## config.mk

```make
export PLATFORM = asap7
export DESIGN_NAME = uart_rx
export DESIGN_NICKNAME = d
export VERILOG_FILES = /design/src/rtl/uart_rx.sv
export SDC_FILE = /design/constraint.sdc
export NUM_CORES = 1
export LEC_CHECK = 0
export BUFFER_PORTS_ARGS = -buffer_cell BUFx2_ASAP7_75t_R
export CAP_MARGIN = 20
export CORE_MARGIN = 1.5
export CORE_UTILIZATION = 45
export CORNER = TC
export DETAILED_ROUTE_END_ITERATION = 16
export PLACE_DENSITY = 0.73
export SYNTH_ARGS = -nofsm -noshare
export SYNTH_HDL_FRONTEND = slang
export SYNTH_SLANG_ARGS = --single-unit
```

## constraint.sdc

```tcl
# times in ps, capacitances in fF
create_clock -name clk_i -period 400 [get_ports clk_i]
set_input_delay 20 -clock clk_i [delete_from_list [all_inputs] [get_ports clk_i]]
set_output_delay 20 -clock clk_i [all_outputs]
set_load 0.5 [all_outputs]
```

## src/rtl/uart_rx.sv

```systemverilog
// UART receiver: two-flop input synchronizer, per-state baud counter, bit
// counter, LSB-first shift register and a five-state FSM. Frame configuration
// (data-bit count, stop-bit count, baud divisor) is captured at the start of
// each frame and held until the frame completes or is aborted.
module uart_rx #(
  parameter int DATA_WIDTH             = 8,
  parameter int BAUD_GEN_CNTER_MAX_VAL = 512,
  parameter int BAUD_GEN_CNTER_WIDTH   = $clog2(BAUD_GEN_CNTER_MAX_VAL)
) (
  input  logic                            clk_i,
  input  logic                            s_rst_n_i,
  input  logic                            enable_i,
  input  logic                            rx_i,
  input  logic                            data_bit_num_i,
  input  logic                            stop_bit_num_i,
  input  logic [BAUD_GEN_CNTER_WIDTH-1:0] baud_tick_val_i,
  output logic [DATA_WIDTH-1:0]           data_o,
  output logic                            data_valid_o,
  output logic                            frame_err_o,
  output logic                            busy_o
);

  localparam int BIT_CNT_W = $clog2(DATA_WIDTH + 1);

  typedef enum logic [2:0] {
    IDLE,
    START,
    DATA,
    STOP,
    WAIT_HIGH
  } state_t;

  state_t                          state, state_next;
  logic                            rx_meta, rx_s;
  logic [BAUD_GEN_CNTER_WIDTH-1:0] baud_cnt;
  logic [BAUD_GEN_CNTER_WIDTH-1:0] tick_q;
  logic                            full_bits_q;
  logic                            two_stop_q;
  logic [BIT_CNT_W-1:0]            bit_cnt;
  logic [BIT_CNT_W-1:0]            last_data_idx;
  logic [BIT_CNT_W-1:0]            last_stop_idx;
  logic [DATA_WIDTH-1:0]           shreg;
  logic                            err_q;
  logic                            baud_mid, baud_end;
  logic                            start_frame, data_sample, stop_sample, frame_done;
  logic                            frame_bad;

  assign baud_mid      = (baud_cnt == (tick_q >> 1));
  assign baud_end      = (baud_cnt == tick_q);
  assign last_data_idx = full_bits_q ? BIT_CNT_W'(DATA_WIDTH - 1) : BIT_CNT_W'(DATA_WIDTH - 2);
  assign last_stop_idx = BIT_CNT_W'(two_stop_q);
  assign frame_bad     = err_q | ~rx_s;
  assign busy_o        = (state != IDLE);

  // Two-flop synchronizer for the asynchronous serial line; idles high.
  always_ff @(posedge clk_i) begin
    if (!s_rst_n_i) begin
      rx_meta <= 1'b1;
      rx_s    <= 1'b1;
    end else begin
      rx_meta <= rx_i;
      rx_s    <= rx_meta;
    end
  end

  // FSM state register.
  always_ff @(posedge clk_i) begin
    if (!s_rst_n_i) state <= IDLE;
    else            state <= state_next;
  end

  // Next-state logic and per-cycle sample/completion strobes.
  always_comb begin
    state_next  = state;
    start_frame = 1'b0;
    data_sample = 1'b0;
    stop_sample = 1'b0;
    frame_done  = 1'b0;
    case (state)
      IDLE: begin
        if (!rx_s) begin
          state_next  = START;
          start_frame = 1'b1;
        end
      end
      START: begin
        if (baud_mid) state_next = rx_s ? IDLE : DATA;
      end
      DATA: begin
        if (baud_end) begin
          data_sample = 1'b1;
          if (bit_cnt == last_data_idx) state_next = STOP;
        end
      end
      STOP: begin
        if (baud_end) begin
          stop_sample = 1'b1;
          if (bit_cnt == last_stop_idx) begin
            frame_done = 1'b1;
            state_next = frame_bad ? WAIT_HIGH : IDLE;
          end
        end
      end
      WAIT_HIGH: begin
        if (rx_s) state_next = IDLE;
      end
      default: state_next = IDLE;
    endcase
    // Disable overrides everything: drop the partial frame, emit nothing.
    if (!enable_i) begin
      state_next  = IDLE;
      start_frame = 1'b0;
      data_sample = 1'b0;
      stop_sample = 1'b0;
      frame_done  = 1'b0;
    end
  end

  // Frame configuration latched when a start edge is accepted.
  always_ff @(posedge clk_i) begin
    if (!s_rst_n_i) begin
      tick_q      <= '0;
      full_bits_q <= 1'b0;
      two_stop_q  <= 1'b0;
    end else if (start_frame) begin
      tick_q      <= baud_tick_val_i;
      full_bits_q <= data_bit_num_i;
      two_stop_q  <= stop_bit_num_i;
    end
  end

  // Baud counter: wraps at the divisor, restarts on every state entry.
  always_ff @(posedge clk_i) begin
    if (!s_rst_n_i || !enable_i || state == IDLE || state_next != state) baud_cnt <= '0;
    else if (baud_end)                                                    baud_cnt <= '0;
    else                                                                  baud_cnt <= baud_cnt + 1'b1;
  end

  // Bit counter: counts data samples in DATA and stop samples in STOP.
  always_ff @(posedge clk_i) begin
    if (!s_rst_n_i || !enable_i || state_next != state) bit_cnt <= '0;
    else if (data_sample || stop_sample)                bit_cnt <= bit_cnt + 1'b1;
  end

  // Shift register: LSB arrives first, so shift right inserting at the MSB.
  always_ff @(posedge clk_i) begin
    if (!s_rst_n_i)       shreg <= '0;
    else if (data_sample) shreg <= {rx_s, shreg[DATA_WIDTH-1:1]};
  end

  // Sticky stop-bit error for the current frame.
  always_ff @(posedge clk_i) begin
    if (!s_rst_n_i || start_frame)  err_q <= 1'b0;
    else if (stop_sample && !rx_s)  err_q <= 1'b1;
  end

  // Output word and mutually exclusive completion strobes. In short mode the
  // word sits in the upper bits of the shift register and is zero-extended.
  always_ff @(posedge clk_i) begin
    if (!s_rst_n_i) begin
      data_o       <= '0;
      data_valid_o <= 1'b0;
      frame_err_o  <= 1'b0;
    end else begin
      data_valid_o <= frame_done & ~frame_bad;
      frame_err_o  <= frame_done &  frame_bad;
      if (frame_done)
        data_o <= full_bits_q ? shreg : {1'b0, shreg[DATA_WIDTH-1:1]};
    end
  end

endmodule

```

==> run_results.csv, run 1 <==
group,metric,value,unit
routing,wire_per_inst,1.76,um
critical_path,arrival,398,ps
clock_tree,clock_latency,59,ps
critical_path,cp_slowest_cell,"DFFHQNx1",
layout,utilization,51.5,%
routing,wl_m4,45,um
synth,ys_seq_area_share,37.6,%
power,fin_total_pwr,0.000241,W
routing,drt_wl_total,669,um
timing,hold_violations,0,
synth,syn_avg_cell_area,0.132,um^2
hold_path,min_from,"baud_tick_val_i[3]",
place,port-buffer-count,25,
timing,setup_tns,0,ps
layout,design_area,41.7,um^2
global_routing,overflow,0,
run,maxCapViolCount,0,
critical_path,reg2regPathDepth,7,
clock_tree,cts_buffers,5,
synth,synth_cells,281,
timing,drv_slew,0,
place,pre_cts_ws,57.8,ps
layout,drive_above_1_share,41.6,%
timing,rsz0062_at_grt,"false",
global_routing,grt_pass1_wl,1.06,mm
synth,syn-cell-area,37.2,um^2
power,p_leak,40.0,nW
routing,dr.pass1.iters,3,
place,dp_hpwl,470,um
timing,setup_ws,49.2,ps
routing,vias_per_cell,6.55,
hold_path,min_path_cells,3,
layout,multi_input_area,20.1,um^2
timing,fin_skew,6.48,ps
floorplanning,dieHeight,12.1,um
hold_path,worst_hold_path_type,"primary input to register",
critical_path,r2r_end,"data_o[5]",
critical_path,path_cells,"INVx1 -> OA22x2 -> AND4x1 -> AND2x2 -> AND3x2 -> OA211x2 -> OA21x2",
synth,yosysUniqueCellTypes,30,
critical_path,critPathMaxStageDelay,89,ps
critical_path,r2r-start,"baud_cnt[0]",
global_routing,grt_usage,5.40,%
routing,ant_nets,0,
floorplanning,die_x,12.1,um
clock_tree,cts_tree,"built",
routing,dr_total_vias,2496,
floorplanning,num_rows,33,
timing,worst_pin_slew,137,ps
floorplanning,start_util,46.0,%
global_routing,grt_max_degree,37,
power,power_density,5780,mW/mm^2
critical_path,worst-setup-path-type,"register to register",
critical_path,ff2ff_setup_slack,49,ps
floorplanning,ios,26,
clock_tree,root_buffer,"BUFx2",
clock_tree,htreeDepth,2,
place,placed_area,39.9,um^2
layout,nFillCells,405,
global_routing,grt_pass1_vias,2301,
synth,yosysWarnings,1,
critical_path,cp_max_fo,17,
layout,syn_to_final_growth,11.9,%
timing,setup_viol,0,
routing,drtIter0Drc,107,
clock_tree,clk_pin_slew,47,ps
timing,fin_crit,351,ps
routing,drc_errors,0,
critical_path,crit_path_start_kind,"register",
place,place_congestion,0.513,
timing,fin_crit_sh,87.7,%
timing,fmax,2.85,GHz
floorplanning,core_region_area,80.8,um^2
critical_path,required,447,ps
routing,highest_layer,"M5",
layout,fin_nets,329,
synth,synth_nets,296,
clock_tree,clock_sinks,48,
clock_tree,post-cts-setup-buffers,0,
critical_path,worst-path-stages,7,
power,vdd_drop_max,0.00181,V
layout,regArea,14.0,um^2
critical_path,cp_top_family,"simple AND/OR/NAND/NOR gates",
outcome,status,"finished, final reports clean",
routing,drt-m2-wl,259,um
hold_path,min_to,"tick_q[3]",
floorplanning,die-area,146,um^2
synth,ys_seq_elements,48,
critical_path,cp-end-kind,"register",
routing,dr_wl_m3,346,um
timing,relSlewSlack,57.1,%
layout,antenna_cells,0,
critical_path,path_buf_inv,1,
clock_tree,clock_path_buffers,2,
-- worst max path at each step --
stage                     start           to  slack (ps)
global placement    baud_cnt[7]    data_o[5]          57
detailed placement  baud_cnt[7]    data_o[5]          58
global route        baud_cnt[0]    data_o[5]          41
floorplan              state[0]  baud_cnt[5]          72
finish              baud_cnt[0]    data_o[5]          49
CTS                 baud_cnt[0]    data_o[5]          53
-- power by group --
group | internal (W) | leakage, nW | switching, W
Combinational | 0.0000133 | 28.8 | 0.0000148
Clock | 0.0000201 | 0.682 | 0.0000482
Sequential | 0.000142 | 10.5 | 0.00000195
Total | 0.000176 | 40.0 | 0.0000649
-- placed cells by master (no fill, tap or decap), types with 9 or more instances in the layout --
cell type | netlist | final
AND3x1 | 15 | 15
AND4x1 | 9 | 9
AO21x1 | 10 | 10
BUFx2 | 15 | 45
DFFHQNx1 | 48 | 48
INVx1 | 35 | 35
NAND2x1 | 28 | 28
NOR2x1 | 11 | 11
OA211x2 | 31 | 31
OA21x2 | 9 | 9
XNOR2x2 | 21 | 21
-- what timing repair did --
| item | 4_1_cts | 5_1_grt |
|---|---|---|
| gates resized for setup | 0 | 0 |
| hold buffers | 13 | 2 |
| hold endpoints to repair | 12 | 2 |
-- sequential cells by signal, summed over array words and instances (netlist names), 3 cells and up --
signal and cells:
tick_q 9, data_o 8, shreg 8, state 3, bit_cnt 4, baud_cnt 9
-- worst reg2reg max path: cells and delay by family (launching register included) --
kind / cells / stage delay (ps)
and+or+nand+nor: 3 / 127
AOI/OAI and AO/OA: 3 / 96
buffers and inverters: 1 / 28
DFF: 1 / 89
-- metal layers --
metal | GRT usage, % | vias up
M4 | 1.61 | 18
M2 | 11.7 | 1334
M1 | - | 1037
M7 | 0 | -
M6 | 0 | 0
M3 | 11.3 | 107
M5 | 1.61 | 0
-- synth_stat cells --
| master | count | share of area (%) |
|---|---|---|
| AO22x1 | 2 | 0.71 |
| AND4x1 | 9 | 2.5 |
| AND3x1 | 15 | 3.5 |
| INVx2 | 1 | 0.16 |
| OR4x1 | 1 | 0.27 |
| OAI22x1 | 2 | 0.78 |
| BUFx6f | 1 | 0.39 |
| XNOR2x2 | 21 | 9.0 |
| OR5x1 | 2 | 0.63 |
| XOR2x2 | 4 | 1.7 |
| NAND2x1 | 28 | 6.6 |
| BUFx2 | 15 | 2.9 |
| OAI21x1 | 3 | 0.94 |
| INVx3 | 1 | 0.20 |
| DFFHQNx1 | 48 | 38 |
| OA31x2 | 1 | 0.59 |
| AND5x2 | 3 | 2.4 |
| AOI22x1 | 3 | 1.2 |
| OA211x2 | 31 | 9.7 |
| AND2x2 | 4 | 0.94 |
| AO21x1 | 10 | 2.4 |
| AND3x2 | 1 | 0.27 |
| BUFx3 | 2 | 0.47 |
| OA22x2 | 1 | 0.39 |
| INVx1 | 35 | 4.1 |
| NOR2x1 | 11 | 2.6 |
| AND5x1 | 8 | 2.5 |
| OR2x2 | 2 | 0.47 |
| OA21x2 | 9 | 2.5 |
| OR3x1 | 7 | 1.6 |
-- cell type report --
cell class / instances / share of cell area, %
Multi-Input combinational cell: 178 / 48.4
Sequential cell: 48 / 33.6
Timing Repair Buffer: 44 / 7.84
Tap cell: 66 / 4.62
Inverter: 37 / 3.99
Clock buffer: 6 / 1.16
Clock inverter: 2 / 0.420
-- kinds of logic (layout without fill, tap and decap cells) --
group                     after synthesis  in the layout  share of synthesized area [%]
buffers and inverters                  55             89                           8.26
xor gates and xnor gates               25             25                           10.8
DFF                                    48             48                           37.6
and+or+nand+nor                        91             91                           24.2
AOI/OAI and AO/OA                      62             62                           19.1
-- per-stage QoR --
stage,std cells,hold WS (ps)
2_1_floorplan,281,21.3
3_3_place_gp,358,39.8
3_5_place_dp,358,40.5
4_1_cts,379,2.01
5_1_grt,381,-0.366
6_report,381,2.06
Note: power is estimated with default switching activity, not from simulation.
==> inputs of run 2 (changes only) <==
==> constraint.sdc (replaced) <==
# times in ps, capacitances in fF
create_clock -name clk_i -period 450 [get_ports clk_i]
set_input_delay 22.5 -clock clk_i [delete_from_list [all_inputs] [get_ports clk_i]]
set_output_delay 22.5 -clock clk_i [all_outputs]
set_load 0.5 [all_outputs]
==> run 2 against run 1 <==
Net effect:
- utilization hardly changed
- maximum frequency decreased by 6.6%
- global-route usage about the same
- via count shrank 0.68%
- non-clock buffer count decreased by 5
- clock skew shrank 0.55 ps
- count of clock-buffer cells in the layout up 1
- critical path depth stayed put
- register-to-register slack better by 25 ps
- final cell count fell by 1.3%
- setup slack better by 25 ps
==> run_results.csv, run 2 (synthesis gave the netlist of run 1 again) <==
group,metric,value,unit
timing,drv_slew,0,
clock_tree,clock_sinks,48,
critical_path,cp_common_cell,"NAND2x1",
timing,setup_viol,0,
layout,reg_top3,"baud_cnt x9, tick_q x9",
timing,fin_skew,5.93,ps
timing,fin_crit_sh,83.4,%
floorplanning,ios,26,
hold_path,worst_hold_path_type,"primary input to register",
power,power_density,5700,mW/mm^2
critical_path,crit_path_start_kind,"register",
timing,hold_violations,0,
layout,final_common_cell,"DFFHQNx1",
place,port-buffer-count,25,
critical_path,cp_slowest_cell,"DFFHQNx1",
layout,final_cell_mix,"DFFHQNx1, BUFx2, INVx1, OA211x2, NAND2x1",
timing,fmax,2.66,GHz
layout,syn_to_final_growth,11.9,%
routing,dr_total_vias,2479,
floorplanning,core_region_area,80.8,um^2
place,dp_hpwl,467,um
clock_tree,clk_pin_slew,45,ps
outcome,status,"finished, final reports clean",
global_routing,overflow,0,
routing,drtIter0Drc,48,
floorplanning,start_util,46.0,%
critical_path,cp_max_fo,16,
layout,antenna_cells,0,
critical_path,cp-end-kind,"register",
clock_tree,cts_tree,"built",
critical_path,critPathMaxStageDelay,91,ps
floorplanning,die_x,12.1,um
routing,wire_per_inst,1.70,um
global_routing,grt_max_degree,37,
clock_tree,cts_buffers,5,
routing,vias_per_cell,6.59,
layout,design_area,41.7,um^2
timing,rsz0062_at_grt,"false",
critical_path,worst-setup-path-type,"register to register",
routing,dr.pass1.iters,3,
routing,ant_nets,0,
clock_tree,htreeDepth,2,
timing,fin_crit,375,ps
global_routing,grt_pass1_vias,2323,
floorplanning,die-area,146,um^2
layout,drive_above_1_share,40.6,%
global_routing,grt_pass1_wl,1.05,mm
critical_path,required,495,ps
clock_tree,root_buffer,"BUFx2",
clock_tree,clock_latency,58,ps
power,vdd_drop_max,0.00216,V
clock_tree,clock_path_buffers,2,
routing,drc_errors,0,
layout,nFillCells,405,
timing,worst_pin_slew,131,ps
critical_path,path_cells,"INVx1 -> OA22x2 -> AND4x1 -> NAND2x1 -> OR3x1 -> NAND2x1 -> OA211x2",
critical_path,arrival,420,ps
routing,drt_wl_total,641,um
timing,relSlewSlack,59.1,%
global_routing,grt_usage,5.38,%
run,maxCapViolCount,0,
clock_tree,cts_resized,0,
place,placed_area,39.6,um^2
floorplanning,num_rows,33,
place,place_congestion,0.505,
floorplanning,dieHeight,12.1,um
layout,fin_nets,324,
power,p_leak,40.2,nW
timing,setup_tns,0,ps
==> run 2: cell count changes in the layout (fill, tap and decap cells not counted), sizes merged <==
cell / previous run / this run
BUF: 50 / 46
INV: 39 / 38
==> run 2: area by class of cell <==
class | count | area [um^2] | area share (%)
multi-input combinational | 178 | 20.1 | 48.4
sequential | 48 | 14.0 | 33.6
timing repair buffer | 39 | 2.86 | 6.86
tap | 66 | 1.92 | 4.62
inverter | 37 | 1.66 | 3.99
clock buffer | 7 | 1.01 | 2.41
clock inverter | 1 | 0.0729 | 0.175
==> run 2: final timing paths <==
path | start | to | slack [ps] | cells after the start
max | baud_cnt[0] | shreg[2] | 75 | 7
min reg2reg | rx_meta | rx_s | 44 | 1
min | baud_tick_val_i[6] | tick_q[6] | 6 | 3
max reg2reg | baud_cnt[0] | shreg[2] | 75 | 7
==> run 2: metal layers <==
metal  vias to the layer above  share of wire (%)  track usage [%]  wire (um)
M1                        1027                  -                -          -
M2                        1343                 42             11.8        270
M3                          87                 49             10.9        315
M4                          22                5.5             1.56         35
M5                           0                3.1             1.85         20
M6                           0                  0                0          0
M7                           -                  0                0          0
==> run 2: stage by stage <==
stage	total power, W	util [%]	hold WS [ps]	std cells	setup slack, ps
detailed placement	0.000156	49.0	43.6	355	84.0
global placement	0.000156	49.0	42.3	355	85.4
floorplan	0.000153	-	23.8	281	122
finish	0.000238	51.6	5.94	376	74.6
global route	0.000243	51.6	1.35	376	59.7
CTS	0.000238	51.6	4.68	376	77.0
==> run 2: timing repair <==
action	4_1_cts	5_1_grt
hold buffers	13	0
endpoints found under the hold margin	12	0
setup buffers	0	0
==> run 2: worst max-delay path: cells and delay by family (launching register included) <==
family          cells  cell delay, ps
flops               1              91
compound gates      2              60
buf+inv             1              29
simple gates        4             178
==> run 2: where the power goes <==
| group | switching (W) | internal [W] |
|---|---|---|
| clock | 0.0000422 | 0.0000436 |
| combinational | 0.0000126 | 0.0000108 |
| sequential | 0.00000170 | 0.000127 |
==> inputs of run 3 (changes only) <==
--- a/config.mk
+++ b/config.mk
@@ -11,7 +11,7 @@
 export CORE_UTILIZATION = 45
 export CORNER = TC
 export DETAILED_ROUTE_END_ITERATION = 16
-export PLACE_DENSITY = 0.73
+export PLACE_DENSITY = 0.75
 export SYNTH_ARGS = -nofsm -noshare
 export SYNTH_HDL_FRONTEND = slang
 export SYNTH_SLANG_ARGS = --single-unit
==> constraint.sdc (replaced) <==
# times in ps, capacitances in fF
create_clock -name clk_i -period 310 [get_ports clk_i]
set_input_delay 15.5 -clock clk_i [delete_from_list [all_inputs] [get_ports clk_i]]
set_output_delay 15.5 -clock clk_i [all_outputs]
set_load 0.5 [all_outputs]
==> run 3 against run 2 <==
Net effect:
- global-route usage is 0.56 points higher
- flip-flop and latch count stayed put
- setup slack lost 69 ps
- count of clock-buffer cells in the layout decreased by 2
- final area increased by 11%
- die area did not move
- clock skew is 0.80 ps higher
- maximum frequency grew 23%
- total power grew 33%
- utilization is 5.5 points higher
- via count rose by 12%
==> run_results.csv, run 3 (synthesis gave the netlist of run 1 again) <==
group,metric,value,unit
global_routing,grt_max_degree,36,
clock_tree,cts_buffers,5,
run,maxCapViolCount,0,
critical_path,worst-setup-path-type,"register to register",
clock_tree,clock_sinks,48,
floorplanning,dieHeight,12.1,um
timing,setup_ws,5.93,ps
power,p_leak,48.7,nW
layout,reg_top3,"baud_cnt x9, tick_q x9",
place,port-buffer-count,25,
timing,worst_pin_slew,114,ps
floorplanning,num_rows,33,
clock_tree,cts_tree,"built",
layout,regArea,14.0,um^2
critical_path,ff2ff_setup_slack,6,ps
timing,drv_slew,0,
clock_tree,clock_path_buffers,2,
critical_path,r2r_end,"baud_cnt[8]",
critical_path,cp-end-kind,"register",
power,p_seq_share,58.9,%
layout,fin_nets,376,
layout,antenna_cells,0,
timing,rsz0062_at_grt,"true",
floorplanning,ios,26,
timing,setup_tns,0,ps
layout,drive_above_1_share,50.0,%
critical_path,cp_max_fo,7,
layout,nFillCells,414,
floorplanning,die-area,146,um^2
critical_path,arrival,366,ps
global_routing,grt_pass1_vias,2602,
critical_path,required,372,ps
place,pre_cts_ws,-0.292,ps
timing,hold_violations,0,
layout,final_common_cell,"BUFx2",
timing,fin_crit_sh,98.1,%
clock_tree,htreeDepth,2,
critical_path,crit_path_start_kind,"register",
floorplanning,core_region_area,80.8,um^2
timing,fin_crit,304,ps
timing,fin_skew,6.73,ps
routing,drt_wl_total,718,um
global_routing,grt_pass1_wl,1.17,mm
global_routing,overflow,0,
power,p_sw,0.0000874,W
floorplanning,start_util,46.0,%
routing,wire_per_inst,1.68,um
routing,drc_errors,0,
hold_path,worst_hold_path_type,"primary input to register",
power,switching_share,27.8,%
hold_path,min_path_cells,2,
global_routing,grt_usage,5.95,%
critical_path,r2r-start,"state[0]",
power,p_comb_share,13.7,%
layout,final_cell_mix,"BUFx2, DFFHQNx1, BUFx3, INVx1, OA211x2",
clock_tree,clock_latency,59,ps
critical_path,reg2regPathDepth,7,
routing,dr.pass1.iters,4,
timing,relSlewSlack,64.3,%
routing,vias_per_cell,6.49,
power,p_int,0.000227,W
layout,utilization,57.1,%
layout,multi_input_area,20.4,um^2
hold_path,min_from,"enable_i",
hold_path,min_to,"state[2]",
timing,fmax,3.29,GHz
timing,hold_ws,4.51,ps
place,dp_hpwl,504,um
timing,setup_viol,0,
clock_tree,clk_pin_slew,48,ps
power,vdd_drop_max,0.00199,V
place,place_congestion,0.553,
layout,syn_to_final_growth,23.9,%
routing,dr_total_vias,2777,
power,power_frac_clock,27.4,%
outcome,status,"finished, final reports clean",
clock_tree,root_buffer,"BUFx2",
routing,ant_nets,0,
power,power_density,6830,mW/mm^2
routing,drtIter0Drc,116,
floorplanning,die_x,12.1,um
## run 3: stage by stage
stage	power (W)	std cells	cell area (um^2)
floorplan	0.000222	281	37.5
global placement	0.000229	386	42.6
detailed placement	0.000230	386	42.6
CTS	0.000314	423	45.7
global route	0.000322	428	46.1
finish	0.000315	428	46.1
## run 3: critical path, cell delays in order (launching register included)
cell	delay (ps)
DFFHQNx2	70
INVx3	10
OR3x1	32
OR5x1	55
OR5x1	40
OA211x2	38
OA21x2	28
AND5x2	34
## run 3: how the worst max path moves through the flow
stage           startpoint          end  cells past startpoint
2_1_floorplan     state[0]  baud_cnt[5]                      8
3_3_place_gp   baud_cnt[2]   bit_cnt[2]                      7
3_5_place_dp   baud_cnt[2]   bit_cnt[3]                      7
4_1_cts        baud_cnt[2]  baud_cnt[8]                      7
5_1_grt           state[0]  baud_cnt[8]                      7
6_report          state[0]  baud_cnt[8]                      7
## run 3: cell type report
cell class / count / area share [%]
clock buffers: 5 / 0.790
clock inverters: 3 / 1.01
inverters: 37 / 3.60
multi-input cells: 179 / 44.3
flip-flops and latches: 48 / 30.4
well taps: 66 / 4.17
repair buffers: 90 / 15.7
## run 3: what timing repair did
item,in CTS,in global routing
setup buffers,3,5
hold buffers,25,0
pin swaps,0,8
setup endpoints to repair,13,14
cloned,1,0
resized for setup,1,2
endpoints found under the hold margin,12,0
## run 3: per-layer routing
layer  GRT usage [%]  vias to the layer above  wire (um)
M1                 -                     1133          -
M2              12.3                     1474        272
M3              12.9                      140        372
M4              1.80                       30         49
M5              1.72                        0         23
M6                 0                        0          0
M7                 0                        -          0
## run 3: power groups by stage
stage	Clock, W	Sequential [W]	Combinational (W)
2_1_floorplan	0	0.000194	0.0000275
3_3_place_gp	0	0.000194	0.0000351
3_5_place_dp	0	0.000194	0.0000354
4_1_cts	0.0000864	0.000186	0.0000421
5_1_grt	0.0000914	0.000186	0.0000448
6_report	0.0000862	0.000186	0.0000432
